Note: the PDK is modified. The flow below ran on ASAP7 with modified .lib files, in which the cells' delays, pin capacitances and power were randomly rescaled. The results are therefore not those of the original ASAP7. The other PDK files (.lef, .gds, wire RC) are unchanged.

File: src/rtl/shared_mem_rr_arbiter.sv
// Shared dual-port RAM arbiter: one core granted per cycle (fixed or round-robin),
// registered RAM ports, and a tag pipeline that routes read data back to the issuing core.

module shared_mem_rr_arbiter_lane #(
  parameter int DATA_W = 32
) (
  input  logic              clk,
  input  logic              rst,
  input  logic              hit,
  input  logic              rd_a,
  input  logic              rd_b,
  input  logic [DATA_W-1:0] mem_a_dout,
  input  logic [DATA_W-1:0] mem_b_dout,
  output logic [DATA_W-1:0] a_rdata,
  output logic [DATA_W-1:0] b_rdata,
  output logic              rvalid
);
  always_ff @(posedge clk) begin
    if (rst) begin
      a_rdata <= '0;
      b_rdata <= '0;
      rvalid  <= 1'b0;
    end else begin
      rvalid <= hit;
      if (hit && rd_a) a_rdata <= mem_a_dout;
      if (hit && rd_b) b_rdata <= mem_b_dout;
    end
  end
endmodule

module shared_mem_rr_arbiter #(
  parameter int NUM_CORES = 4,
  parameter int ADDR_W    = 17,
  parameter int DATA_W    = 32,
  parameter int MEM_LAT   = 1,
  parameter int RR_MODE   = 1
) (
  input  logic                        clk,
  input  logic                        rst,
  input  logic [NUM_CORES-1:0]        req,
  output logic [NUM_CORES-1:0]        wait_o,
  input  logic [NUM_CORES*ADDR_W-1:0] a_addr,
  input  logic [NUM_CORES*DATA_W-1:0] a_din,
  input  logic [NUM_CORES-1:0]        a_we,
  input  logic [NUM_CORES*ADDR_W-1:0] b_addr,
  input  logic [NUM_CORES*DATA_W-1:0] b_din,
  input  logic [NUM_CORES-1:0]        b_we,
  output logic [NUM_CORES*DATA_W-1:0] a_rdata,
  output logic [NUM_CORES*DATA_W-1:0] b_rdata,
  output logic [NUM_CORES-1:0]        rvalid,
  output logic [ADDR_W-1:0]           mem_a_addr,
  output logic [ADDR_W-1:0]           mem_b_addr,
  output logic [DATA_W-1:0]           mem_a_din,
  output logic [DATA_W-1:0]           mem_b_din,
  output logic                        mem_a_we,
  output logic                        mem_b_we,
  input  logic [DATA_W-1:0]           mem_a_dout,
  input  logic [DATA_W-1:0]           mem_b_dout
);
  localparam int IW = (NUM_CORES > 1) ? $clog2(NUM_CORES) : 1;

  typedef struct packed {
    logic          rd_a;
    logic          rd_b;
    logic [IW-1:0] id;
  } tag_t;

  logic [NUM_CORES-1:0][ADDR_W-1:0] a_addr_v, b_addr_v;
  logic [NUM_CORES-1:0][DATA_W-1:0] a_din_v, b_din_v;
  assign a_addr_v = a_addr;
  assign b_addr_v = b_addr;
  assign a_din_v  = a_din;
  assign b_din_v  = b_din;

  logic [IW-1:0]        rr_ptr, gnt_idx, cand;
  logic                 gnt_any;
  logic [NUM_CORES-1:0] grant;

  // Scan starts just past the last winner in RR mode, at index 0 in fixed mode.
  always_comb begin
    gnt_any = 1'b0;
    gnt_idx = '0;
    cand    = '0;
    for (int k = 1; k <= NUM_CORES; k++) begin
      cand = (RR_MODE != 0) ? IW'((int'(rr_ptr) + k) % NUM_CORES) : IW'(k - 1);
      if (!gnt_any && req[cand]) begin
        gnt_any = 1'b1;
        gnt_idx = cand;
      end
    end
  end

  always_comb begin
    grant = '0;
    if (gnt_any) grant[gnt_idx] = 1'b1;
  end

  assign wait_o = req & ~grant;

  always_ff @(posedge clk) begin
    if (rst) begin
      mem_a_addr <= '0;
      mem_b_addr <= '0;
      mem_a_din  <= '0;
      mem_b_din  <= '0;
      mem_a_we   <= 1'b0;
      mem_b_we   <= 1'b0;
      rr_ptr     <= IW'(NUM_CORES - 1);
    end else begin
      mem_a_we <= 1'b0;
      mem_b_we <= 1'b0;
      if (gnt_any) begin
        mem_a_addr <= a_addr_v[gnt_idx];
        mem_b_addr <= b_addr_v[gnt_idx];
        mem_a_din  <= a_din_v[gnt_idx];
        mem_b_din  <= b_din_v[gnt_idx];
        mem_a_we   <= a_we[gnt_idx];
        // Same-address double write: port A owns the word.
        mem_b_we   <= b_we[gnt_idx] &
                      ~(a_we[gnt_idx] && (a_addr_v[gnt_idx] == b_addr_v[gnt_idx]));
        rr_ptr     <= gnt_idx;
      end
    end
  end

  logic [MEM_LAT:0] vld_pipe;
  tag_t             tag_pipe [MEM_LAT+1];
  tag_t             new_tag;

  assign new_tag = '{rd_a: ~a_we[gnt_idx], rd_b: ~b_we[gnt_idx], id: gnt_idx};

  always_ff @(posedge clk) begin
    if (rst) begin
      vld_pipe <= '0;
      for (int s = 0; s <= MEM_LAT; s++) tag_pipe[s] <= '0;
    end else begin
      vld_pipe    <= {vld_pipe[MEM_LAT-1:0], gnt_any};
      tag_pipe[0] <= new_tag;
      for (int s = 1; s <= MEM_LAT; s++) tag_pipe[s] <= tag_pipe[s-1];
    end
  end

  // The last stage lines up with the RAM dout for that access.
  tag_t ret;
  logic ret_vld;
  assign ret     = tag_pipe[MEM_LAT];
  assign ret_vld = vld_pipe[MEM_LAT];

  for (genvar i = 0; i < NUM_CORES; i++) begin : g_lane
    shared_mem_rr_arbiter_lane #(.DATA_W(DATA_W)) u_lane (
      .clk        (clk),
      .rst        (rst),
      .hit        (ret_vld && (ret.id == IW'(i))),
      .rd_a       (ret.rd_a),
      .rd_b       (ret.rd_b),
      .mem_a_dout (mem_a_dout),
      .mem_b_dout (mem_b_dout),
      .a_rdata    (a_rdata[i*DATA_W +: DATA_W]),
      .b_rdata    (b_rdata[i*DATA_W +: DATA_W]),
      .rvalid     (rvalid[i])
    );
  end
endmodule

File: config.mk
export PLATFORM = asap7
export DESIGN_NAME = shared_mem_rr_arbiter
export DESIGN_NICKNAME = d
export VERILOG_FILES = /design/src/rtl/shared_mem_rr_arbiter.sv
export SDC_FILE = /design/constraint.sdc
export NUM_CORES = 1
export LEC_CHECK = 0
export BUFFER_PORTS_ARGS = -buffer_cell BUFx4_ASAP7_75t_R
export CAP_MARGIN = 20
export CORE_MARGIN = 2.5
export CORE_UTILIZATION = 30
export CORNER = TC
export DETAILED_ROUTE_END_ITERATION = 6
export PLACE_DENSITY_LB_ADDON = 0.25
export REMOVE_ABC_BUFFERS = 1
export SYNTH_ARGS = -nofsm -noshare
export SYNTH_HDL_FRONTEND = slang
export SYNTH_SLANG_ARGS = --single-unit
export TC_NLDM_LIB_FILES = /design/modified/asap7sc7p5t_AO_RVT_TT_nldm_211120.lib /design/modified/asap7sc7p5t_INVBUF_RVT_TT_nldm_220122.lib /design/modified/asap7sc7p5t_OA_RVT_TT_nldm_211120.lib /design/modified/asap7sc7p5t_SIMPLE_RVT_TT_nldm_211120.lib /design/modified/asap7sc7p5t_SEQ_RVT_TT_nldm_220123.lib
File: constraint.sdc
# times in ps, capacitances in fF
create_clock -name clk -period 480 [get_ports clk]
set_clock_uncertainty 10 [all_clocks]
set_input_delay 96 -clock clk [delete_from_list [all_inputs] [get_ports clk]]
set_output_delay 96 -clock clk [all_outputs]
set_load 2 [all_outputs]
File: asap7_excerpts/config.mk
# From asap7/config.mk (excerpt)
# The design's config.mk overrides what is set with ?=.
export DONT_USE_CELLS          = *x1p*_ASAP7* *xp*_ASAP7*
export DONT_USE_CELLS          += SDF* ICG*
export MIN_ROUTING_LAYER       ?= M2
export MIN_CLK_ROUTING_LAYER   ?= M4
export MAX_ROUTING_LAYER       ?= M7
File: asap7_excerpts/tech.lef
# From asap7/lef/asap7_tech_1x_201209.lef (excerpt)
LAYER M2
  TYPE ROUTING ;
  DIRECTION HORIZONTAL ;
  WIDTH 0.018 ;
  PITCH 0.045 0.036 ;
END M2
LAYER M3
  TYPE ROUTING ;
  DIRECTION VERTICAL ;
  PITCH 0.036 ;
  WIDTH 0.018 ;
END M3
LAYER M4
  TYPE ROUTING ;
  DIRECTION HORIZONTAL ;
  PITCH 0.048 ;
  WIDTH 0.024 ;
END M4
LAYER M5
  TYPE ROUTING ;
  DIRECTION VERTICAL ;
  PITCH 0.048 ;
  WIDTH 0.024 ;
END M5
LAYER M6
  TYPE ROUTING ;
  DIRECTION HORIZONTAL ;
  PITCH 0.064 ;
  WIDTH 0.032 ;
END M6
LAYER M7
  TYPE ROUTING ;
  DIRECTION VERTICAL ;
  PITCH 0.064 ;
  WIDTH 0.032 ;
  TYPE ROUTING ;
  DIRECTION VERTICAL ;
END M7
# From asap7/lef/asap7sc7p5t_28_R_1x_220121a.lef (excerpt)
SITE asap7sc7p5t
  CLASS CORE ;
  SIZE 0.054 BY 0.270 ;
END asap7sc7p5t
File: asap7_excerpts/setRC.tcl
# From asap7/setRC.tcl (excerpt)
# kohm/um and fF/um, for estimates until the routed wires are extracted.
set_layer_rc -layer M2 -resistance 4.62311E-02 -capacitance 1.84542E-01
set_layer_rc -layer M3 -resistance 3.63251E-02 -capacitance 1.53955E-01
set_layer_rc -layer M4 -resistance 2.03083E-02 -capacitance 1.89434E-01
set_layer_rc -layer M5 -resistance 1.93005E-02 -capacitance 1.71593E-01
set_layer_rc -layer M6 -resistance 1.18619E-02 -capacitance 1.76146E-01
set_layer_rc -layer M7 -resistance 1.25311E-02 -capacitance 1.47030E-01
set_wire_rc -signal -resistance 3.23151E-02 -capacitance 1.73323E-01
set_wire_rc -clock -resistance 5.13971E-02 -capacitance 1.44549E-01
File: asap7_excerpts/modified/cells.lib
/* modified .lib: these are not the original PDK's values */
/* Excerpt of the modified library that the flow read. It holds, for a selection of cell families,
   the type with the most instances after synthesis (run 1). It also covers part of the worst setup
   path after layout (run 1). Delay tables are given for some arcs of that path, cut to the rows and
   columns near its slews and loads. Where several tables fit an arc's edges, the slowest sets its
   delay; tables that set no delay on this path are left out. The other tables are samples, cut to
   their first index points. All files have the units and conditions of the first. Everything else
   is left out. */
/* /design/modified/asap7sc7p5t_AO_RVT_TT_nldm_211120.lib (modified) */
library (asap7sc7p5t_AO_RVT_TT_nldm_211120) {
  delay_model : table_lookup;
  capacitive_load_unit (1,ff);
  leakage_power_unit : "1pW";
  time_unit : "1ps";
  voltage_unit : "1V";
  nom_voltage : 0.7;
  lu_table_template (delay_template_7x7_x1) {
    variable_1 : input_net_transition;
    variable_2 : total_output_net_capacitance;
  }
  cell (AO21x1_ASAP7_75t_R) {
    area : 0.08748;
    leakage_power () {
      value : 101.92;
    }
    pin (Y) {
      direction : output;
      function : "(A1 * A2) + (B)";
      max_capacitance : 46.08;
    }
    pin (A1) {
      direction : input;
      capacitance : 0.461501;
    }
    pin (A2) {
      direction : input;
      capacitance : 0.473117;
    }
    pin (B) {
      direction : input;
      capacitance : 0.473712;
    }
  }
  cell (AOI221x1_ASAP7_75t_R) {
    area : 0.20412;
    pin (Y) {
      direction : output;
      function : "(!A1 * !B1 * !C) + (!A1 * !B2 * !C) + (!A2 * !B1 * !C) + (!A2 * !B2 * !C)";
      max_capacitance : 46.08;
      timing () {
        related_pin : "A2";
        timing_sense : negative_unate;
        timing_type : combinational;
        when : "(A1 * !B1 * !B2 * !C)";
        cell_fall (delay_template_7x7_x1) {
          index_1 ("5, 10");
          index_2 ("0.72, 1.44, 2.88");
          values ( \
            "14.8905, 19.0931, 27.2364", \
            "15.992, 20.1909, 28.3585" \
          );
        }
      }
    }
    pin (A1) {
      direction : input;
      capacitance : 0.73229;
    }
    pin (A2) {
      direction : input;
      capacitance : 0.693433;
    }
    pin (B1) {
      direction : input;
      capacitance : 0.732027;
    }
    pin (B2) {
      direction : input;
      capacitance : 0.698117;
    }
    pin (C) {
      direction : input;
      capacitance : 0.721481;
    }
  }
}
/* /design/modified/asap7sc7p5t_INVBUF_RVT_TT_nldm_220122.lib (modified) */
library (asap7sc7p5t_INVBUF_RVT_TT_nldm_211120) {
  lu_table_template (delay_template_7x7_x1) {
    variable_1 : input_net_transition;
    variable_2 : total_output_net_capacitance;
  }
  power_lut_template (power_template_7x7_x1) {
    variable_1 : input_transition_time;
    variable_2 : total_output_net_capacitance;
  }
  cell (BUFx2_ASAP7_75t_R) {
    area : 0.0729;
    leakage_power () {
      value : 124.148;
    }
    pin (Y) {
      direction : output;
      function : "A";
      max_capacitance : 92.16;
      internal_power () {
        related_pin : "A";
        rise_power (power_template_7x7_x1) {
          index_1 ("5, 10, 20");
          index_2 ("1.44, 2.88, 5.76");
          values ( \
            "0.102538, 0.107441, 0.111869", \
            "0.100387, 0.104884, 0.109898", \
            "0.095911, 0.0987813, 0.102001" \
          );
        }
      }
    }
    pin (A) {
      direction : input;
      capacitance : 0.448794;
    }
  }
  cell (BUFx3_ASAP7_75t_R) {
    area : 0.08748;
    pin (Y) {
      direction : output;
      function : "A";
      max_capacitance : 92.16;
      timing () {
        related_pin : "A";
        timing_sense : positive_unate;
        timing_type : combinational;
        cell_rise (delay_template_7x7_x1) {
          index_1 ("20, 40, 80");
          index_2 ("1.44, 2.88");
          values ( \
            "32.0269, 35.7498", \
            "40.2345, 44.0683", \
            "51.3128, 55.3552" \
          );
        }
      }
    }
    pin (A) {
      direction : input;
      capacitance : 0.528856;
    }
  }
  cell (INVx1_ASAP7_75t_R) {
    area : 0.04374;
    leakage_power () {
      value : 73.6687;
    }
    pin (Y) {
      direction : output;
      function : "!A";
      max_capacitance : 46.08;
      timing () {
        related_pin : "A";
        timing_sense : negative_unate;
        timing_type : combinational;
        cell_rise (delay_template_7x7_x1) {
          index_1 ("5, 10, 20");
          index_2 ("0.72, 1.44, 2.88");
          values ( \
            "7.32158, 10.4317, 16.51", \
            "9.22132, 12.3129, 18.3517", \
            "12.2888, 16.1847, 22.4345" \
          );
        }
      }
    }
    pin (A) {
      direction : input;
      capacitance : 0.557935;
    }
  }
}
/* /design/modified/asap7sc7p5t_OA_RVT_TT_nldm_211120.lib (modified) */
library (asap7sc7p5t_OA_RVT_TT_nldm_211120) {
  lu_table_template (delay_template_7x7_x1) {
    variable_1 : input_net_transition;
    variable_2 : total_output_net_capacitance;
  }
  power_lut_template (power_template_7x7_x1) {
    variable_1 : input_transition_time;
    variable_2 : total_output_net_capacitance;
  }
  cell (OA211x2_ASAP7_75t_R) {
    area : 0.11664;
    leakage_power () {
      value : 158.446;
    }
    pin (Y) {
      direction : output;
      function : "(A1 * B * C) + (A2 * B * C)";
      max_capacitance : 92.16;
      timing () {
        related_pin : "A1";
        timing_sense : positive_unate;
        timing_type : combinational;
        cell_rise (delay_template_7x7_x1) {
          index_1 ("5, 10");
          index_2 ("1.44, 2.88, 5.76");
          values ( \
            "26.8307, 31.1006, 38.2298", \
            "28.2677, 32.5431, 39.6638" \
          );
        }
      }
      internal_power () {
        related_pin : "C";
        when : "(!A1 * A2 * B)";
        rise_power (power_template_7x7_x1) {
          index_1 ("5, 10");
          index_2 ("1.44, 2.88");
          values ( \
            "0.158732, 0.163946", \
            "0.15707, 0.162401" \
          );
        }
      }
    }
    pin (A1) {
      direction : input;
      capacitance : 0.331903;
    }
    pin (A2) {
      direction : input;
      capacitance : 0.351497;
    }
    pin (B) {
      direction : input;
      capacitance : 0.267792;
    }
    pin (C) {
      direction : input;
      capacitance : 0.275029;
    }
  }
}
/* /design/modified/asap7sc7p5t_SIMPLE_RVT_TT_nldm_211120.lib (modified) */
library (asap7sc7p5t_SIMPLE_RVT_TT_nldm_211120) {
  lu_table_template (delay_template_7x7_x1) {
    variable_1 : input_net_transition;
    variable_2 : total_output_net_capacitance;
  }
  cell (AND2x2_ASAP7_75t_R) {
    area : 0.08748;
    leakage_power () {
      value : 211.198;
    }
    pin (Y) {
      direction : output;
      function : "(A * B)";
      max_capacitance : 92.16;
    }
    pin (A) {
      direction : input;
      capacitance : 0.454326;
    }
    pin (B) {
      direction : input;
      capacitance : 0.494743;
    }
  }
  cell (AND2x4_ASAP7_75t_R) {
    area : 0.1458;
    pin (Y) {
      direction : output;
      function : "(A * B)";
      max_capacitance : 184.32;
      timing () {
        related_pin : "A";
        timing_sense : positive_unate;
        timing_type : combinational;
        cell_fall (delay_template_7x7_x1) {
          index_1 ("5, 10, 20");
          index_2 ("2.88, 5.76");
          values ( \
            "18.9061, 21.9261", \
            "20.6177, 23.6441", \
            "24.2544, 27.2978" \
          );
        }
      }
    }
    pin (A) {
      direction : input;
      capacitance : 0.961451;
    }
    pin (B) {
      direction : input;
      capacitance : 0.927232;
    }
  }
  cell (NAND2x1_ASAP7_75t_R) {
    area : 0.08748;
    leakage_power () {
      value : 93.9726;
    }
    pin (Y) {
      direction : output;
      function : "(!A) + (!B)";
      max_capacitance : 46.08;
      timing () {
        related_pin : "A";
        timing_sense : negative_unate;
        timing_type : combinational;
        cell_rise (delay_template_7x7_x1) {
          index_1 ("5, 10, 20");
          index_2 ("0.72, 1.44");
          values ( \
            "13.2827, 17.0769", \
            "15.4784, 19.3971", \
            "20.1609, 24.0058" \
          );
        }
      }
    }
    pin (A) {
      direction : input;
      capacitance : 0.841656;
    }
    pin (B) {
      direction : input;
      capacitance : 0.841781;
    }
  }
  cell (NOR2x1_ASAP7_75t_R) {
    area : 0.08748;
    leakage_power () {
      value : 111.605;
    }
    pin (Y) {
      direction : output;
      function : "(!A * !B)";
      max_capacitance : 46.08;
    }
    pin (A) {
      direction : input;
      capacitance : 0.720979;
    }
    pin (B) {
      direction : input;
      capacitance : 0.73237;
    }
  }
  cell (NOR2x2_ASAP7_75t_R) {
    area : 0.1458;
    pin (Y) {
      direction : output;
      function : "(!A * !B)";
      max_capacitance : 92.16;
      timing () {
        related_pin : "B";
        timing_sense : negative_unate;
        timing_type : combinational;
        cell_rise (delay_template_7x7_x1) {
          index_1 ("5, 10, 20");
          index_2 ("1.44, 2.88");
          values ( \
            "7.9286, 10.6882", \
            "9.39641, 12.2297", \
            "11.8068, 15.2095" \
          );
        }
      }
    }
    pin (A) {
      direction : input;
      capacitance : 1.39017;
    }
    pin (B) {
      direction : input;
      capacitance : 1.4766;
    }
  }
  cell (OR3x1_ASAP7_75t_R) {
    area : 0.08748;
    leakage_power () {
      value : 119.532;
    }
    pin (Y) {
      direction : output;
      function : "(A) + (B) + (C)";
      max_capacitance : 46.08;
      timing () {
        related_pin : "A";
        timing_sense : positive_unate;
        timing_type : combinational;
        cell_rise (delay_template_7x7_x1) {
          index_1 ("5, 10");
          index_2 ("0.72, 1.44");
          values ( \
            "19.2918, 23.7292", \
            "21.7216, 26.1506" \
          );
        }
      }
    }
    pin (A) {
      direction : input;
      capacitance : 0.408141;
    }
    pin (B) {
      direction : input;
      capacitance : 0.381613;
    }
    pin (C) {
      direction : input;
      capacitance : 0.38181;
    }
  }
  cell (XNOR2x1_ASAP7_75t_R) {
    area : 0.17496;
    leakage_power () {
      value : 239.318;
    }
    pin (Y) {
      direction : output;
      function : "(A * B) + (!A * !B)";
      max_capacitance : 46.08;
      timing () {
        related_pin : "A";
        timing_sense : positive_unate;
        timing_type : combinational;
        when : "B";
        cell_rise (delay_template_7x7_x1) {
          index_1 ("5, 10");
          index_2 ("0.72, 1.44, 2.88");
          values ( \
            "29.9247, 33.2981, 38.681", \
            "32.1533, 35.3784, 40.885" \
          );
        }
      }
    }
    pin (A) {
      direction : input;
      capacitance : 1.33721;
    }
    pin (B) {
      direction : input;
      capacitance : 1.33439;
    }
  }
}
/* /design/modified/asap7sc7p5t_SEQ_RVT_TT_nldm_220123.lib (modified) */
library (asap7sc7p5t_SEQ_RVT_TT_nldm_220123) {
  lu_table_template (delay_template_7x7) {
    variable_1 : input_net_transition;
    variable_2 : total_output_net_capacitance;
  }
  power_lut_template (passive_power_template_7x1) {
    variable_1 : input_transition_time;
  }
  cell (DFFHQNx1_ASAP7_75t_R) {
    area : 0.2916;
    leakage_power () {
      value : 323.929;
    }
    pin (QN) {
      direction : output;
      function : "IQN";
      max_capacitance : 46.08;
      timing () {
        related_pin : "CLK";
        timing_sense : non_unate;
        timing_type : rising_edge;
        cell_rise (delay_template_7x7) {
          index_1 ("20, 40");
          index_2 ("1.44, 2.88");
          values ( \
            "72.0717, 82.152", \
            "78.9335, 89.021" \
          );
        }
      }
    }
    pin (CLK) {
      direction : input;
      capacitance : 0.370294;
      internal_power () {
        when : "(!D * !QN)";
        fall_power (passive_power_template_7x1) {
          index_1 ("5, 10");
          values ( \
            "0.344302, 0.342243" \
          );
        }
      }
    }
    pin (D) {
      direction : input;
      capacitance : 0.435881;
    }
    ff (IQN,IQNN) {
      clocked_on : "CLK";
      next_state : "!D";
    }
  }
}
The following results are with the modified .lib, not the original.
After elaboration in Yosys (flattened, before gate mapping)
Memory sizes are Yosys's and may differ from the RTL's.
Index checks and enable logic that the tools add are counted.
{"block": "word_totals", "output_inout_bits": 364, "ram_bits": 8, "regBits": 364, "mem_count": 1}
{"name": "tag_pipe", "words": 2, "word_bits": 4, "read_ports": 2, "rd_ports_with_merged_regs": 0, "wr": 2, "line_no": "127", "source": "tag_t tag_pipe [MEM_LAT+1];"}
{"block": "op_classes", "bitwise_logic": 9, "n_eq_ne": 4, "magnitude_cmp": 6, "n_reduce_logical": 22, "n_addsub": 4, "n_mux": 36}
{"operator": "$bmux W32 S2", "n": 2}
{"operator": "$bmux W17 S2", "n": 2}
{"operator": "$mux W32", "n": 2}
{"operator": "$mux W17", "n": 2}
{"operator": "$eq A17 B17 Y1", "n": 1}
{"operator": "$logic_and A1 B1 Y1", "n": 17}
{"operator": "$lt A2 B3 Y1 const B", "n": 5}
{"operator": "$mux W1", "n": 14}
{"operator": "$bmux W1 S2", "n": 6}
{"operator": "$mux W4", "n": 3}
{"operator": "$mux W2", "n": 4}
{"operator": "$add A2 B1 Y2 const B", "n": 2}
{"operator": "$add A2 B2 Y2 const B", "n": 2}
{"operator": "$and A4 B4 Y4", "n": 1}
{"operator": "$eq A2 B2 Y1 const B", "n": 2}
{"operator": "$not A1 Y1", "n": 4}
{"operator": "$not A4 Y4", "n": 1}
{"operator": "$logic_not A1 Y1", "n": 3}
{"operator": "$demux W1 S2", "n": 1}
{"operator": "$eq A2 B1 Y1 const B", "n": 1}
{"operator": "$ge A2 B1 Y1 const B", "n": 1}
{"operator": "$logic_not A2 Y1", "n": 1}
{"operator": "$or A1 B1 Y1", "n": 2}
{"operator": "$reduce_or A2 Y1", "n": 1}
{"operator": "$and A1 B1 Y1", "n": 1}

Logic depth before layout (Yosys ltp)
Gate-level depths: netlist (run 1).
{"block": "logic_depth", "ltp_word": 20, "depth_mapped": 12, "depth_no_buf": 9}

Modules after synthesis
Synthesis (run 1) repeated with hierarchy kept, for this count alone.
{"block": "hier_totals", "hier_cells": 2752, "hier_area_um2": 324.711}
{"module": "shared_mem_rr_arbiter_lane", "n_inst": 4, "area_per_inst_um2": 51.132, "cells_per_inst": 423, "seq_area_each_um2": 18.954}
{"module": "shared_mem_rr_arbiter", "n_inst": 1, "area_per_inst_um2": 120.183, "cells_per_inst": 1060, "seq_area_each_um2": 32.659}

Least setup slack after synthesis (run 1)
No wires, ideal clock.
{"block": "synth_timing", "path_kind": "input port to output port", "from": "in req[1]", "to": "out wait_o[2]", "setup_slack_ps": -5.1, "cell_stages": 7, "n_path_buf": 4, "t_arrival_ps": 379.1, "t_required_ps": 374.0, "cell_sequence": "OR2x2 -> AO221x1 -> BUFx2 -> BUFx2 -> BUFx2 -> OA21x2 -> BUFx2"}
{"block": "synth_between", "elab_chain_cells": 19, "word_cells_on_any_way": 30, "classes_between": "order compare: 2; mux: 19; bitwise: 2; reduce/logical: 7"}
{"item": "from (decl)", "line_no": "40", "source": "input logic [NUM_CORES-1:0] req,"}
{"item": "$bmux W1 S2", "line_no": "86", "source": "if (!gnt_any && req[cand]) begin"}
{"item": "$mux W1 (not written as such)", "line_no": "86"}
{"item": "$mux W1", "line_no": "86"}
{"item": "$logic_not A1 Y1", "line_no": "86"}
{"item": "$logic_and A1 B1 Y1", "line_no": "86"}
{"item": "$mux W1", "line_no": "86"}
{"item": "$logic_not A1 Y1", "line_no": "86"}
{"item": "$logic_and A1 B1 Y1", "line_no": "86"}
{"item": "(+3 left out)"}
{"item": "$mux W2", "line_no": "86"}
{"item": "$lt A2 B3 Y1 (not written as such) / $ge A2 B1 Y1 (equally long branches)", "line_no": "95", "source": "if (gnt_any) grant[gnt_idx] = 1'b1;"}
{"item": "$logic_and A1 B1 Y1 (not written as such)", "line_no": "95"}
{"item": "$mux W1 (not written as such)", "line_no": "95"}
{"item": "$demux W1 S2", "line_no": "95"}
{"item": "$mux W4 *", "line_no": "95"}
{"item": "$not A4 Y4 *", "line_no": "98", "source": "assign wait_o = req & ~grant;"}
{"item": "$and A4 B4 Y4 *", "line_no": "98"}
{"item": "to (decl)", "line_no": "41", "source": "output logic [NUM_CORES-1:0] wait_o,"}
Every way passes the cells marked *; elsewhere a longest branch is shown, timed or not. The select of a mux whose other input is x is not followed.

Worst setup path in the final report (run 1)
{"block": "layout_timing", "from": "reg rr_ptr[1]", "to": "out wait_o[3]"}
{"block": "layout_between", "elab_chain_cells": 20, "word_cells_on_any_way": 34, "classes_between": "add/sub: 4; order compare: 2; mux: 19; bitwise: 2; reduce/logical: 7"}
{"item": "from (decl)", "line_no": "75", "source": "logic [IW-1:0] rr_ptr, gnt_idx, cand;"}
{"item": "from (signal assigned)", "line_no": "108", "source": "rr_ptr <= IW'(NUM_CORES - 1);"}
{"item": "from (signal assigned)", "line_no": "121", "source": "rr_ptr <= gnt_idx;"}
{"item": "$add A2 B1 Y2", "line_no": "85", "source": "cand = (RR_MODE != 0) ? IW'((int'(rr_ptr) + k) % NUM_CORES) : IW'(k - 1);"}
{"item": "$bmux W1 S2", "line_no": "86"}
{"item": "$mux W1 (not written as such)", "line_no": "86"}
{"item": "$mux W1", "line_no": "86"}
{"item": "$logic_not A1 Y1", "line_no": "86"}
{"item": "$logic_and A1 B1 Y1", "line_no": "86"}
{"item": "$mux W1", "line_no": "86"}
{"item": "$logic_not A1 Y1", "line_no": "86"}
{"item": "(+4 left out)"}
{"item": "$mux W2", "line_no": "86"}
{"item": "$lt A2 B3 Y1 (not written as such) / $ge A2 B1 Y1 (equally long branches)", "line_no": "95"}
{"item": "$logic_and A1 B1 Y1 (not written as such)", "line_no": "95"}
{"item": "$mux W1 (not written as such)", "line_no": "95"}
{"item": "$demux W1 S2", "line_no": "95"}
{"item": "$mux W4 *", "line_no": "95"}
{"item": "$not A4 Y4 *", "line_no": "98"}
{"item": "$and A4 B4 Y4 *", "line_no": "98"}
Marked as above.

Use of the excerpt's cells after synthesis (run 1)
{"lib_cell": "BUFx2", "n": 467, "area_um2": 34.044}
{"lib_cell": "DFFHQNx1", "n": 372, "area_um2": 108.475}
{"lib_cell": "INVx1", "n": 368, "area_um2": 16.096}
{"lib_cell": "OA211x2", "n": 348, "area_um2": 40.591}
{"lib_cell": "NAND2x1", "n": 316, "area_um2": 27.644}
{"lib_cell": "AND2x2", "n": 175, "area_um2": 15.309}
{"lib_cell": "AO21x1", "n": 128, "area_um2": 11.197}
{"lib_cell": "OR3x1", "n": 35, "area_um2": 3.062}
{"lib_cell": "BUFx3", "n": 33, "area_um2": 2.887}
{"lib_cell": "NOR2x1", "n": 28, "area_um2": 2.449}
{"lib_cell": "XNOR2x1", "n": 11, "area_um2": 1.925}
{"lib_cell": "AOI221x1", "n": 2, "area_um2": 0.408}
{"lib_cell": "other types (18)", "n": 172, "area_um2": 23.474}
{"lib_cell": "total", "n": 2455, "area_um2": 287.561}

Slew, load and delay along the final worst setup path (run 1)
With extracted wires. A load is pins plus wire; the timer also models wire resistance, so a delay can differ from the table's value at that load.
{"block": "layout_path_start", "path_kind": "flip-flop to output port", "launch_clock_arrival_ps": 152.0}
{"lib_cell": "DFFHQNx1", "arc": "CLK to QN", "edge_in_out": "rise to rise", "input_wire_delay_ps": 0.0, "in_slew_ps": 23.3, "output_load_fF": 2.86, "arc_delay_ps": 83.0}
{"lib_cell": "BUFx3", "arc": "A to Y", "edge_in_out": "rise to rise", "input_wire_delay_ps": 0.5, "in_slew_ps": 47.5, "output_load_fF": 2.83, "arc_delay_ps": 46.0}
{"lib_cell": "BUFx6f", "arc": "A to Y", "edge_in_out": "rise to rise", "input_wire_delay_ps": 0.3, "in_slew_ps": 21.6, "output_load_fF": 0.84, "arc_delay_ps": 28.9}
{"lib_cell": "AOI221x1", "arc": "A2 to Y", "edge_in_out": "rise to fall", "input_wire_delay_ps": 0.1, "in_slew_ps": 9.5, "output_load_fF": 2.40, "arc_delay_ps": 25.4}
{"lib_cell": "BUFx6f", "arc": "A to Y", "edge_in_out": "fall to fall", "input_wire_delay_ps": 0.5, "in_slew_ps": 41.2, "output_load_fF": 2.66, "arc_delay_ps": 42.8}
{"lib_cell": "BUFx6f", "arc": "A to Y", "edge_in_out": "fall to fall", "input_wire_delay_ps": 0.6, "in_slew_ps": 14.1, "output_load_fF": 1.60, "arc_delay_ps": 28.5}
{"lib_cell": "AND2x4", "arc": "A to Y", "edge_in_out": "fall to fall", "input_wire_delay_ps": 0.1, "in_slew_ps": 10.1, "output_load_fF": 2.13, "arc_delay_ps": 19.8}
{"lib_cell": "NOR2x2", "arc": "B to Y", "edge_in_out": "fall to rise", "input_wire_delay_ps": 0.2, "in_slew_ps": 8.3, "output_load_fF": 1.13, "arc_delay_ps": 8.3}
{"lib_cell": "BUFx6f", "arc": "A to Y", "edge_in_out": "rise to rise", "input_wire_delay_ps": 0.1, "in_slew_ps": 10.8, "output_load_fF": 4.49, "arc_delay_ps": 27.7}
{"block": "layout_path_end", "t_arrival_ps": 466.4, "t_required_ps": 374.0, "setup_slack_ps": -92.4}

The following results are with the modified .lib, not the original.
==> summary.txt, run 1 <==
Synthesis
  • Synth Area per Inst: between 0.1 and 0.15 sq um
  • Post-Syn Instances: approximately 2500
  • Mapped cell area: between 200 and 300 sq um
  • Register area share after synthesis: 0.377
  • YS warnings: 1
  • Post-synth ARST share: 0
  • Ys flop type: DFFHQNx1
  • Synth Register Bits: around 370
  • Synth unique cells: 30

Drt
  • DRT iter0 DRCs: 541
  • DR vias/cell: slightly below 7
  • WL/cell: ~3.1 microns
  • WL final: about 11000 microns
  • Antenna Nets Post-Route: 0
  • Initial DRT Pass Iterations: 4
  • Vias: 23483
  • DR DRC count: 0

Critical path
  • Most frequent CP cell: BUFx6f
  • Worst Path Arrival: between 400 and 500 ps
  • Crit-path leading delay family: buffers and inverters
  • Worst-path cell chain: BUFx3 -> BUFx6f -> AOI221x1 -> BUFx6f -> BUFx6f -> AND2x4 -> NOR2x2 -> BUFx6f
  • WP buf/inv: 5
  • Slowest stage delay, CP: ~83 ps
  • Slowest cell on crit path: DFFHQNx1
  • CP required: 374 ps
  • WS Path Type: reg2out
  • Crit path launch type: flip-flop
  • CP endpoint kind: primary output
  • Max FO, Critical Path: 4

Global routing
  • All-Layer GR Usage: 0.0925
  • First-pass GRT wire length: 14700 microns
  • Largest net degree at the start of global routing: between 60 and 70
  • Vias in the first global route: 21882
  • Grt ovf: 0

Floorplan
  • Die extent in x: roughly 36 microns
  • Starting Density: 0.305
  • Die Ht: ~36 microns
  • I/O Pins: between 800 and 900
  • Rows: approximately 110
  • Die ar.: ~0.0013 sq mm
  • CORE AREA: around 940 sq um

STA
  • Final Hold Viols: 0
  • Final setup violating endpoints: 29
  • RSZ-0062 raised after global routing: true
  • Final-report max-slew violation count: 0
  • Minimum clock period: roughly 570 ps
  • Slew @ Worst Pin: around 180 ps
  • Slew margin rel.: 0.447
  • Final WS setup: -92.4 ps
  • Period utilization: 1.19
  • Peak Freq: between 1500 and 2000 MHz

Placement
  • Placed Area: about 350 sq um
  • Dpl ws: -74.0 ps
  • I/O Buffers: 833
  • Hpwl dp: ~8400 microns
  • RD Place Congestion: between 0.6 and 0.7

Power
  • Pwr Density: 4500 mW/mm^2
  • Int Pwr: around 1.1 mW
  • Switching Power: a little under 0.6 mW
  • Sequential Power Share: 0.356
  • Leakage power: roughly 440 nW
  • PnR Total Power: about 1.7 mW
  • Peak supply drop: around 1.7 mV
  • Comb pwr share: 0.328
  • Clock share of power: 0.316
  • Switching part of the total: 0.342

Cells and area
  • Share of cells above drive strength 1: 0.580
  • Fillers: roughly 4600
  • Ant diodes: 0
  • Area growth from synthesis to layout: 32.5%
  • Fin area: 381 sq um
  • Final Net Count: between 3000 and 4000

CTS
  • Worst-path clk slew: 23 ps
  • TritonCTS Buffers: 25
  • Clock Sinks: ~370
  • Clock tree buffer depth: 3
  • Clock Latency Late Sink: between 150 and 200 ps
  • Maximum level of the CTS H-tree: 1
  • Root Buffer: BUFx8
  • TritonCTS clock tree: built

Status
  • Status: finished with violations
  • Failing checks: negative setup slack

Job
  • # Max-Cap Violations: 0

Hold path
  • Hold/Removal Path Class: in2reg
==> Yosys cell counts, drive strengths merged (15+ instances only) <==
master,n,area share
OR3,35,0.011
NAND2,316,0.096
INV,368,0.056
AND2,175,0.053
OA21,20,0.0071
DFFHQN,372,0.38
AO21,128,0.039
OA211,348,0.14
BUF,510,0.13
OR2,19,0.0058
AO222,49,0.030
NOR2,28,0.0085
AO22,15,0.0068
==> routing by layer <==
metal / GRT usage / routed length, microns / vias to the layer above / share of wire
M1: - / - / 8997 / -
M2: 0.183 / 3680 / 12273 / 0.35
M3: 0.163 / 4340 / 1724 / 0.41
M4: 0.0612 / 1540 / 485 / 0.15
M5: 0.0517 / 1010 / 4 / 0.095
M6: 0 / 0 / 0 / 0
M7: 0 / 0 / - / 0
==> cells by family (layout without fill, tap and decap cells) <==
group                  after synthesis  after routing  synth area share
buffers and inverters              878           1552             0.190
AO/OA/AOI/OAI                      596            596             0.242
AND/OR/NAND/NOR                    592            592             0.181
XOR/XNOR                            17             17            0.0100
flip-flops                         372            372             0.377
==> path summary, 6_finish.rpt <==
| check | from | end | slack [ps] | cells after the start |
|---|---|---|---|---|
| worst min-delay path | b_din[83] | mem_b_din[19] | 11 | 3 |
| worst max register to register | rr_ptr[1] | mem_b_we | -44 | 12 |
| worst max-delay path | rr_ptr[1] | wait_o[3] | -92 | 8 |
| worst min register to register | tag_pipe[0][0] | tag_pipe[0][4] | 37 | 1 |
==> repair_timing <==
| item | CTS | global route |
|---|---|---|
| setup endpoints to repair | 64 | 59 |
| endpoints found under the hold margin | 302 | 24 |
| cloned | 5 | 5 |
| pin swaps | 7 | 3 |
| resized for setup | 37 | 11 |
| setup buffers | 22 | 6 |
| hold buffers | 159 | 21 |
==> power groups by stage <==
stage	clock, mW	combinational [mW]	sequential [mW]
finish	0.542	0.562	0.609
global route	0.583	0.595	0.612
CTS	0.558	0.559	0.610
detailed placement	0	0.520	0.633
global placement	0	0.518	0.633
floorplan	0	0.330	0.629
==> flip-flops by register name, indices dropped and copies added (netlist names) <==
register               count
g_lane.u_lane.a_rdata    128
g_lane.u_lane.b_rdata    128
g_lane.u_lane.rvalid       4
mem_a_addr                17
mem_a_din                 32
mem_a_we                   1
mem_b_addr                17
mem_b_din                 32
mem_b_we                   1
rr_ptr                     2
tag_pipe                   8
vld_pipe                   2
==> worst register-to-register path, delay by kind of cell, from the launching register on <==
kind	cells	stage delay (ps)
xor gates and xnor gates	1	29
and+or+nand+nor	4	140
DFF	1	82
AOI/OAI and AO/OA	3	74
buffers and inverters	4	183
==> metrics by stage <==
step	cells	setup TNS, ps	hold WS [ps]	utilization
floorplan	1945	-67699	45.0	-
global placement	3153	-3434	47.7	0.374
detailed placement	3153	-3870	48.0	0.374
CTS	3382	-531	0.0122	0.401
global route	3412	-1035	0.203	0.404
finish	3412	-449	11.3	0.404
==> layout by cell type (no fill, tap or decap), types with 49 or more instances in the layout <==
master    instances
AND2x2          172
AO21x1          128
BUFx3            77
AO222x2          49
OA211x2         348
DFFHQNx1        372
BUFx2           183
NAND2x1         316
INVx1           367
BUFx4           832
==> final cells by class <==
cell class	count	area (sq um)	share of cell area
clock buffers	31	8.57	0.0225
clock inverters	13	1.36	0.00356
inverters	368	16.1	0.0424
multi-input cells	1205	125	0.328
flip-flops and latches	372	108	0.285
well taps	283	8.25	0.0217
repair buffers	1140	113	0.297
No activity file was read; power rests on OpenSTA's default activity.
==> run 2: changes to the inputs <==
GPL_TIMING_DRIVEN = 0   (was not set)
clock period = 630 ps   (was 480 ps; I/O delays follow)
The following results are with the modified .lib, not the original.
==> run 2 against run 1 <==
Net effect:
- largest cell class unchanged
- clock power decreased by 21%
- worst setup slack improved by 100 ps
- the flow now finishes without violations
- first-iteration DRC count decreased by 9.8%
- sequential share of layout area increased by 0.60 points
==> summary.txt, run 2 (synthesis gave the netlist of run 1 again) <==
Cells and area
  • Fin cells: 3243 (-5.0%)
  • Ant diodes: 0 (unchanged)
  • Most frequent cells in the layout: 829 x BUFx4, 372 x DFFHQNx1, 367 x INVx1, 348 x OA211x2, 316 x NAND2x1
  • Most common cell after layout, fill and taps aside: BUFx4
  • Final Net Count: 3411 (-4.8%)
  • Share of cells above drive strength 1: 0.555 (-0.0253)
  • Largest regs: g_lane.u_lane.a_rdata: 128 flops, g_lane.u_lane.b_rdata: 128 flops
  • Area growth from synthesis to layout: 29.7%

Floorplan
  • Die extent in x: 36.0 microns (unchanged)
  • Die Ht: 36.0 microns (unchanged)
  • Starting Density: 0.305 (unchanged)
  • I/O Pins: 834 (unchanged)
  • CORE AREA: 942 sq um (unchanged)
  • Rows: 113 (unchanged)
  • Die ar.: 0.00129 sq mm (unchanged)

Critical path
  • Worst-path cell chain: BUFx3 -> AOI221x1 -> BUFx6f -> OA21x2 -> BUFx3 -> BUFx4f -> BUFx16f -> AO21x1 -> OAI22x1 -> XNOR2x1 -> OR4x1 -> OR3x1 -> OA31x2
  • Worst Path Arrival: 750 ps (+283 ps)
  • CP endpoint kind: flip-flop
  • CP required: 762 ps (+388 ps)
  • Slowest cell on crit path: DFFHQNx1
  • Reg-to-reg critical path endpoint: mem_b_we
  • Crit path launch type: flip-flop
  • Critical R2R Launch: rr_ptr[0]
  • Slowest stage delay, CP: 82 ps (about the same)
  • Reg2reg path depth: 13 (+1)
  • Crit-path leading delay family: buffers and inverters
  • Most frequent CP cell: BUFx3
  • Max FO, Critical Path: 72 (+68)
  • Reg-to-reg slack, setup: 12 ps (+56 ps)
  • WS Path Type: reg2reg
  • WP buf/inv: 5 (unchanged)

STA
  • Setup_tns: 0 ps (+449 ps)
  • Final WS setup: 12.1 ps (+105 ps)
  • Slew margin rel.: 0.371 (-0.0762)
  • Slew @ Worst Pin: 201 ps (+24.4 ps)
  • Period utilization: 0.981
  • Final setup violating endpoints: 0 (-100%)
  • RSZ-0062 raised after global routing: true
  • Peak Freq: about 1600 MHz
  • Final Hold Viols: 0 (unchanged)
  • Final-report max-slew violation count: 0 (unchanged)
  • Fin Hold WS: 6.67 ps (-4.63 ps)
  • Minimum clock period: just over 600 ps

CTS
  • Maximum level of the CTS H-tree: 1 (unchanged)
  • Clock Latency Late Sink: 155 ps (+2 ps)
  • Clock tree buffer depth: 3 (unchanged)
  • TritonCTS clock tree: built
  • Root Buffer: BUFx8
  • TritonCTS Buffers: 25 (unchanged)
  • Worst-path clk slew: 23 ps (about the same)
  • Clock Sinks: 372 (unchanged)

Drt
  • Initial DRT Pass Iterations: 4 (unchanged)
  • DR vias/cell: 6.96 (+1.1%)
  • WL/cell: 3.16 microns (+2.0%)
  • WL final: 10200 microns (-3.0%)
  • Vias: 22562 (-3.9%)
  • DR DRC count: 0 (unchanged)
  • DRT iter0 DRCs: 488 (-9.8%)
  • Antenna Nets Post-Route: 0 (unchanged)

Power
  • Pwr Density: 3480 mW/mm^2 (-23%)
  • Leakage power: 441 nW (+0.76%)
  • PnR Total Power: 1.30 mW (-24%)
  • Int Pwr: 0.856 mW (-24%)
  • Switching Power: 0.442 mW (-25%)
  • Sequential Power Share: 0.357 (about the same)
  • Switching part of the total: 0.340 (-0.00167)
  • Clock share of power: 0.330 (+0.014)
  • Peak supply drop: 1.29 mV (-25%)
  • Comb pwr share: 0.313 (-0.015)

Hold path
  • Hold path start: rst
  • Hold/Removal Path Class: in2reg
  • Hold EP: mem_a_addr[7]
  • Worst hold path cell count: 2 (-1)

Placement
  • Placed cells: 3132 (-0.67%)
  • I/O Buffers: 833 (unchanged)
  • Dpl ws: -216 ps (-142 ps)
  • Hpwl dp: 8300 microns (-1.2%)
  • RD Place Congestion: 0.578 (-3.9%)

Global routing
  • Largest net degree at the start of global routing: 110 (+69%)
  • Vias in the first global route: 21112 (-3.5%)
  • All-Layer GR Usage: 0.0905 (-0.00204)
  • First-pass GRT wire length: 14300 microns (-3.2%)
  • Grt ovf: 0 (unchanged)

Status
  • Status: finished clean

Job
  • # Max-Cap Violations: 0 (unchanged)
==> run 2: changes by cell type in the layout (fill, tap and decap cells not counted), sizes merged <==
cell	before	now
AND2	175	176
BUF	1171	998
CKINVDC	1	3
INV	380	379
OA21	20	21
OAI21	1	2
==> run 2: timing repair <==
action,4_1_cts,5_1_grt
hold endpoints to repair,42,39
hold buffers,17,17
resized for setup,15,6
pin swaps,5,1
endpoints found under the setup margin,54,5
cloned,6,0
setup buffers,24,4
==> run 2: metal layers <==
layer | vias up | global-route usage | wire [microns]
M7 | - | 0 | 0
M6 | 0 | 0 | 0
M5 | 4 | 0.0579 | 1100
M4 | 498 | 0.0662 | 1580
M3 | 1591 | 0.156 | 4130
M2 | 11801 | 0.171 | 3440
M1 | 8668 | - | -
==> run 2: power groups by stage <==
stage                     Sequential (mW)  Combinational (mW)  Clock (mW)
after floorplan                     0.479               0.252           0
after global placement              0.481               0.402           0
after detailed placement            0.481               0.394           0
after CTS                           0.464               0.409       0.439
after global routing                0.465               0.431       0.459
final                               0.463               0.406       0.428
==> run 2: per-stage QoR <==
stage           util  cell area (sq um)
3_5_place_dp   0.378                356
5_1_grt        0.396                373
2_1_floorplan      -                249
3_3_place_gp   0.363                342
4_1_cts        0.394                371
6_report       0.396                373
==> run 2: final cells by class <==
type	instances	area (sq um)
Clock buffer	32	9.14
Clock inverter	14	1.85
Fill cell	4514	569
Inverter	368	16.1
Multi-Input combinational cell	1208	125
Sequential cell	372	108
Tap cell	283	8.25
Timing Repair Buffer	966	104
==> run 2: worst max path at each step <==
stage          slack [ps]                            to  cells after the start      start
2_1_floorplan        -164                      mem_b_we                      9     req[0]
3_3_place_gp         -511  g_lane[3].u_lane.b_rdata[22]                      3        rst
3_5_place_dp         -216                     wait_o[3]                     10     req[0]
4_1_cts               0.6                     wait_o[3]                      7  rr_ptr[0]
5_1_grt                -4                      mem_b_we                     12  rr_ptr[0]
6_report               12                      mem_b_we                     13  rr_ptr[0]
==> run 2: worst register-to-register path, delay by kind of cell, from the launching register on <==
family / cells / stage delay, ps
buffers and inverters: 5 / 212
AOI/OAI and AO/OA: 5 / 154
and+or+nand+nor: 2 / 104
DFF: 1 / 82
xor gates and xnor gates: 1 / 43
==> run 3: changes to the inputs <==
CORE_ASPECT_RATIO = 0.5   (was not set)
The following results are with the modified .lib, not the original.
==> run 3 against run 2 <==
Net effect:
- cell count down 4.5%
- utilization down 0.78 points
- power is 2.9% higher
- die area grew 1.5%
- clock-buffer cell count down 3
- design area shrank 1.7%
- maximum frequency rose by 1.4%
- hold slack improved by 21 ps
- clock power increased by 9.6%
==> summary.txt, run 3 (synthesis gave the netlist of run 1 again) <==
Status
  • Status: finished clean

STA
  • Period utilization: 0.967 (-0.0133)
  • Final-report max-slew violation count: 0 (unchanged)
  • Slew margin rel.: 0.422 (+0.0515)
  • Final setup violating endpoints: 0 (unchanged)
  • Final Hold Viols: 0 (unchanged)
  • Peak Freq: 1640 MHz (+1.4%)
  • Minimum clock period: 610 ps (-8.36 ps)
  • Slew @ Worst Pin: 185 ps (-16.5 ps)
  • Final WS setup: 20.5 ps (+8.36 ps)
  • RSZ-0062 raised after global routing: true

Placement
  • Hpwl dp: 8850 microns (+6.6%)
  • RD Place Congestion: 0.569 (-1.5%)
  • I/O Buffers: 833 (unchanged)
  • Dpl ws: -131 ps (+84.4 ps)
  • Placed cells: 3048 (-2.7%)

CTS
  • Maximum level of the CTS H-tree: 1 (unchanged)
  • TritonCTS Buffers: 22 (-12%)
  • Clock Sinks: 372 (unchanged)
  • Root Buffer: BUFx16f
  • Clock tree buffer depth: 3 (unchanged)
  • TritonCTS clock tree: built
  • Clock Latency Late Sink: 130 ps (-25 ps)
  • Hold Buf Count CTS: 0 (-17)
  • Worst-path clk slew: 25 ps (+2 ps)

Hold path
  • Hold/Removal Path Class: in2reg
  • Worst hold path cell count: 2 (unchanged)

Drt
  • M2 WL: 3140 microns (-8.7%)
  • WL final: 10800 microns (+5.7%)
  • DR vias/cell: 7.35 (+5.7%)
  • Routed wl M4: 1020 microns (-35%)
  • Antenna Nets Post-Route: 0 (unchanged)
  • WL/cell: 3.50 microns (+11%)
  • Vias: 22781 (+0.97%)
  • DRT iter0 DRCs: 513 (+5.1%)
  • DR DRC count: 0 (unchanged)
  • Initial DRT Pass Iterations: 4 (unchanged)
  • M3 wire len: 4780 microns (+16%)

Power
  • Leakage power: 438 nW (-0.72%)
  • PnR Total Power: 1.33 mW (+2.9%)
  • Pwr Density: 3640 mW/mm^2 (+4.6%)
  • Peak supply drop: 2.12 mV (+64%)

Floorplan
  • Starting Density: 0.304 (-0.000772)
  • Rows: 80 (-29%)
  • Die extent in x: 48.8 microns (+36%)
  • Die ar.: 0.00131 sq mm (+1.5%)
  • Die Ht: 26.9 microns (-25%)
  • I/O Pins: 834 (unchanged)
  • CORE AREA: 945 sq um (+0.25%)

Cells and area
  • Final Core Density: 0.388 (-0.00776)
  • Most common cell after layout, fill and taps aside: BUFx4
  • Ant diodes: 0 (unchanged)
  • Final Net Count: 3351 (-1.8%)
  • Largest regs: g_lane.u_lane.a_rdata: 128 flops, g_lane.u_lane.b_rdata: 128 flops
  • Area growth from synthesis to layout: 27.5%
  • Share of cells above drive strength 1: 0.546 (-0.00899)
  • Most frequent cells in the layout: 832 x BUFx4, 372 x DFFHQNx1, 367 x INVx1, 348 x OA211x2, 316 x NAND2x1
  • Fin cells: 3098 (-4.5%)

Critical path
  • Max FO, Critical Path: 40 (-44%)
  • CP required: 748 ps (-14 ps)
  • Worst Path Arrival: 727 ps (-23 ps)
  • Reg2reg path depth: 11 (-2)
  • WS Path Type: reg2reg
  • CP endpoint kind: flip-flop
  • Reg-to-reg slack, setup: 20 ps (+8 ps)
  • Crit path launch type: flip-flop

Global routing
  • Largest net degree at the start of global routing: 86 (-22%)
  • Vias in the first global route: 20968 (-0.68%)
  • First-pass GRT wire length: 14600 microns (+2.7%)
  • All-Layer GR Usage: 0.0941 (+0.00369)
  • Grt ovf: 0 (unchanged)

Job
  • # Max-Cap Violations: 0 (unchanged)
==> run 3: critical path, stage by stage, from the launching register on <==
cell,delay (ps)
DFFHQNx1,80
BUFx3,48
AND2x2,24
AO221x2,64
BUFx16f,64
BUFx16f,53
AO21x1,32
OA22x2,31
XNOR2x1,32
OR4x1,57
OR3x1,52
OA31x2,27
==> run 3: path summary, 6_finish.rpt <==
path                                      from                            to
worst max-delay path                 rr_ptr[0]                      mem_b_we
worst min-delay path            mem_b_dout[24]  g_lane[1].u_lane.b_rdata[24]
worst max register to register       rr_ptr[0]                      mem_b_we
worst min register to register  tag_pipe[0][1]                tag_pipe[0][5]
==> run 3: cell type report <==
| cell class | instances | area [sq um] |
|---|---|---|
| Tap cell | 201 | 5.86 |
| Sequential cell | 372 | 108 |
| Fill cell | 4626 | 578 |
| Clock inverter | 11 | 0.962 |
| Timing Repair Buffer | 910 | 99.4 |
| Multi-Input combinational cell | 1207 | 125 |
| Inverter | 368 | 16.1 |
| Clock buffer | 29 | 10.8 |
==> run 3: where the power goes <==
part / total [mW] / switching, mW / leakage, nW / internal [mW]
Combinational: 0.403 / 0.191 / 305 / 0.212
Sequential: 0.464 / 0.0163 / 116 / 0.447
Clock: 0.469 / 0.235 / 17.5 / 0.234
Total: 1.33 / 0.442 / 438 / 0.893
==> run 3: timing repair <==
action | in CTS | in global routing
setup buffers | 5 | 4
setup endpoints to repair | 5 | 4
pin swaps | 2 | 4
gates cloned | 1 | 2
gates resized for setup | 8 | 2
==> run 3: per-stage QoR <==
stage	TNS (ps)	hold slack (ps)	instance area [sq um]
2_1_floorplan	-23918	45.0	249
3_3_place_gp	-197828	47.3	340
3_5_place_dp	-2437	47.5	354
4_1_cts	-1.37	18.7	366
5_1_grt	-4.94	20.1	367
6_report	0	28.1	367
==> run 3: routing by layer <==
metal | track usage | part of all wire | vias up
M4 | 0.0447 | 0.094 | 869
M2 | 0.153 | 0.29 | 11867
M7 | 0 | 0 | -
M6 | 0 | 0 | 0
M3 | 0.179 | 0.44 | 1507
M5 | 0.0930 | 0.17 | 0
M1 | - | - | 8538
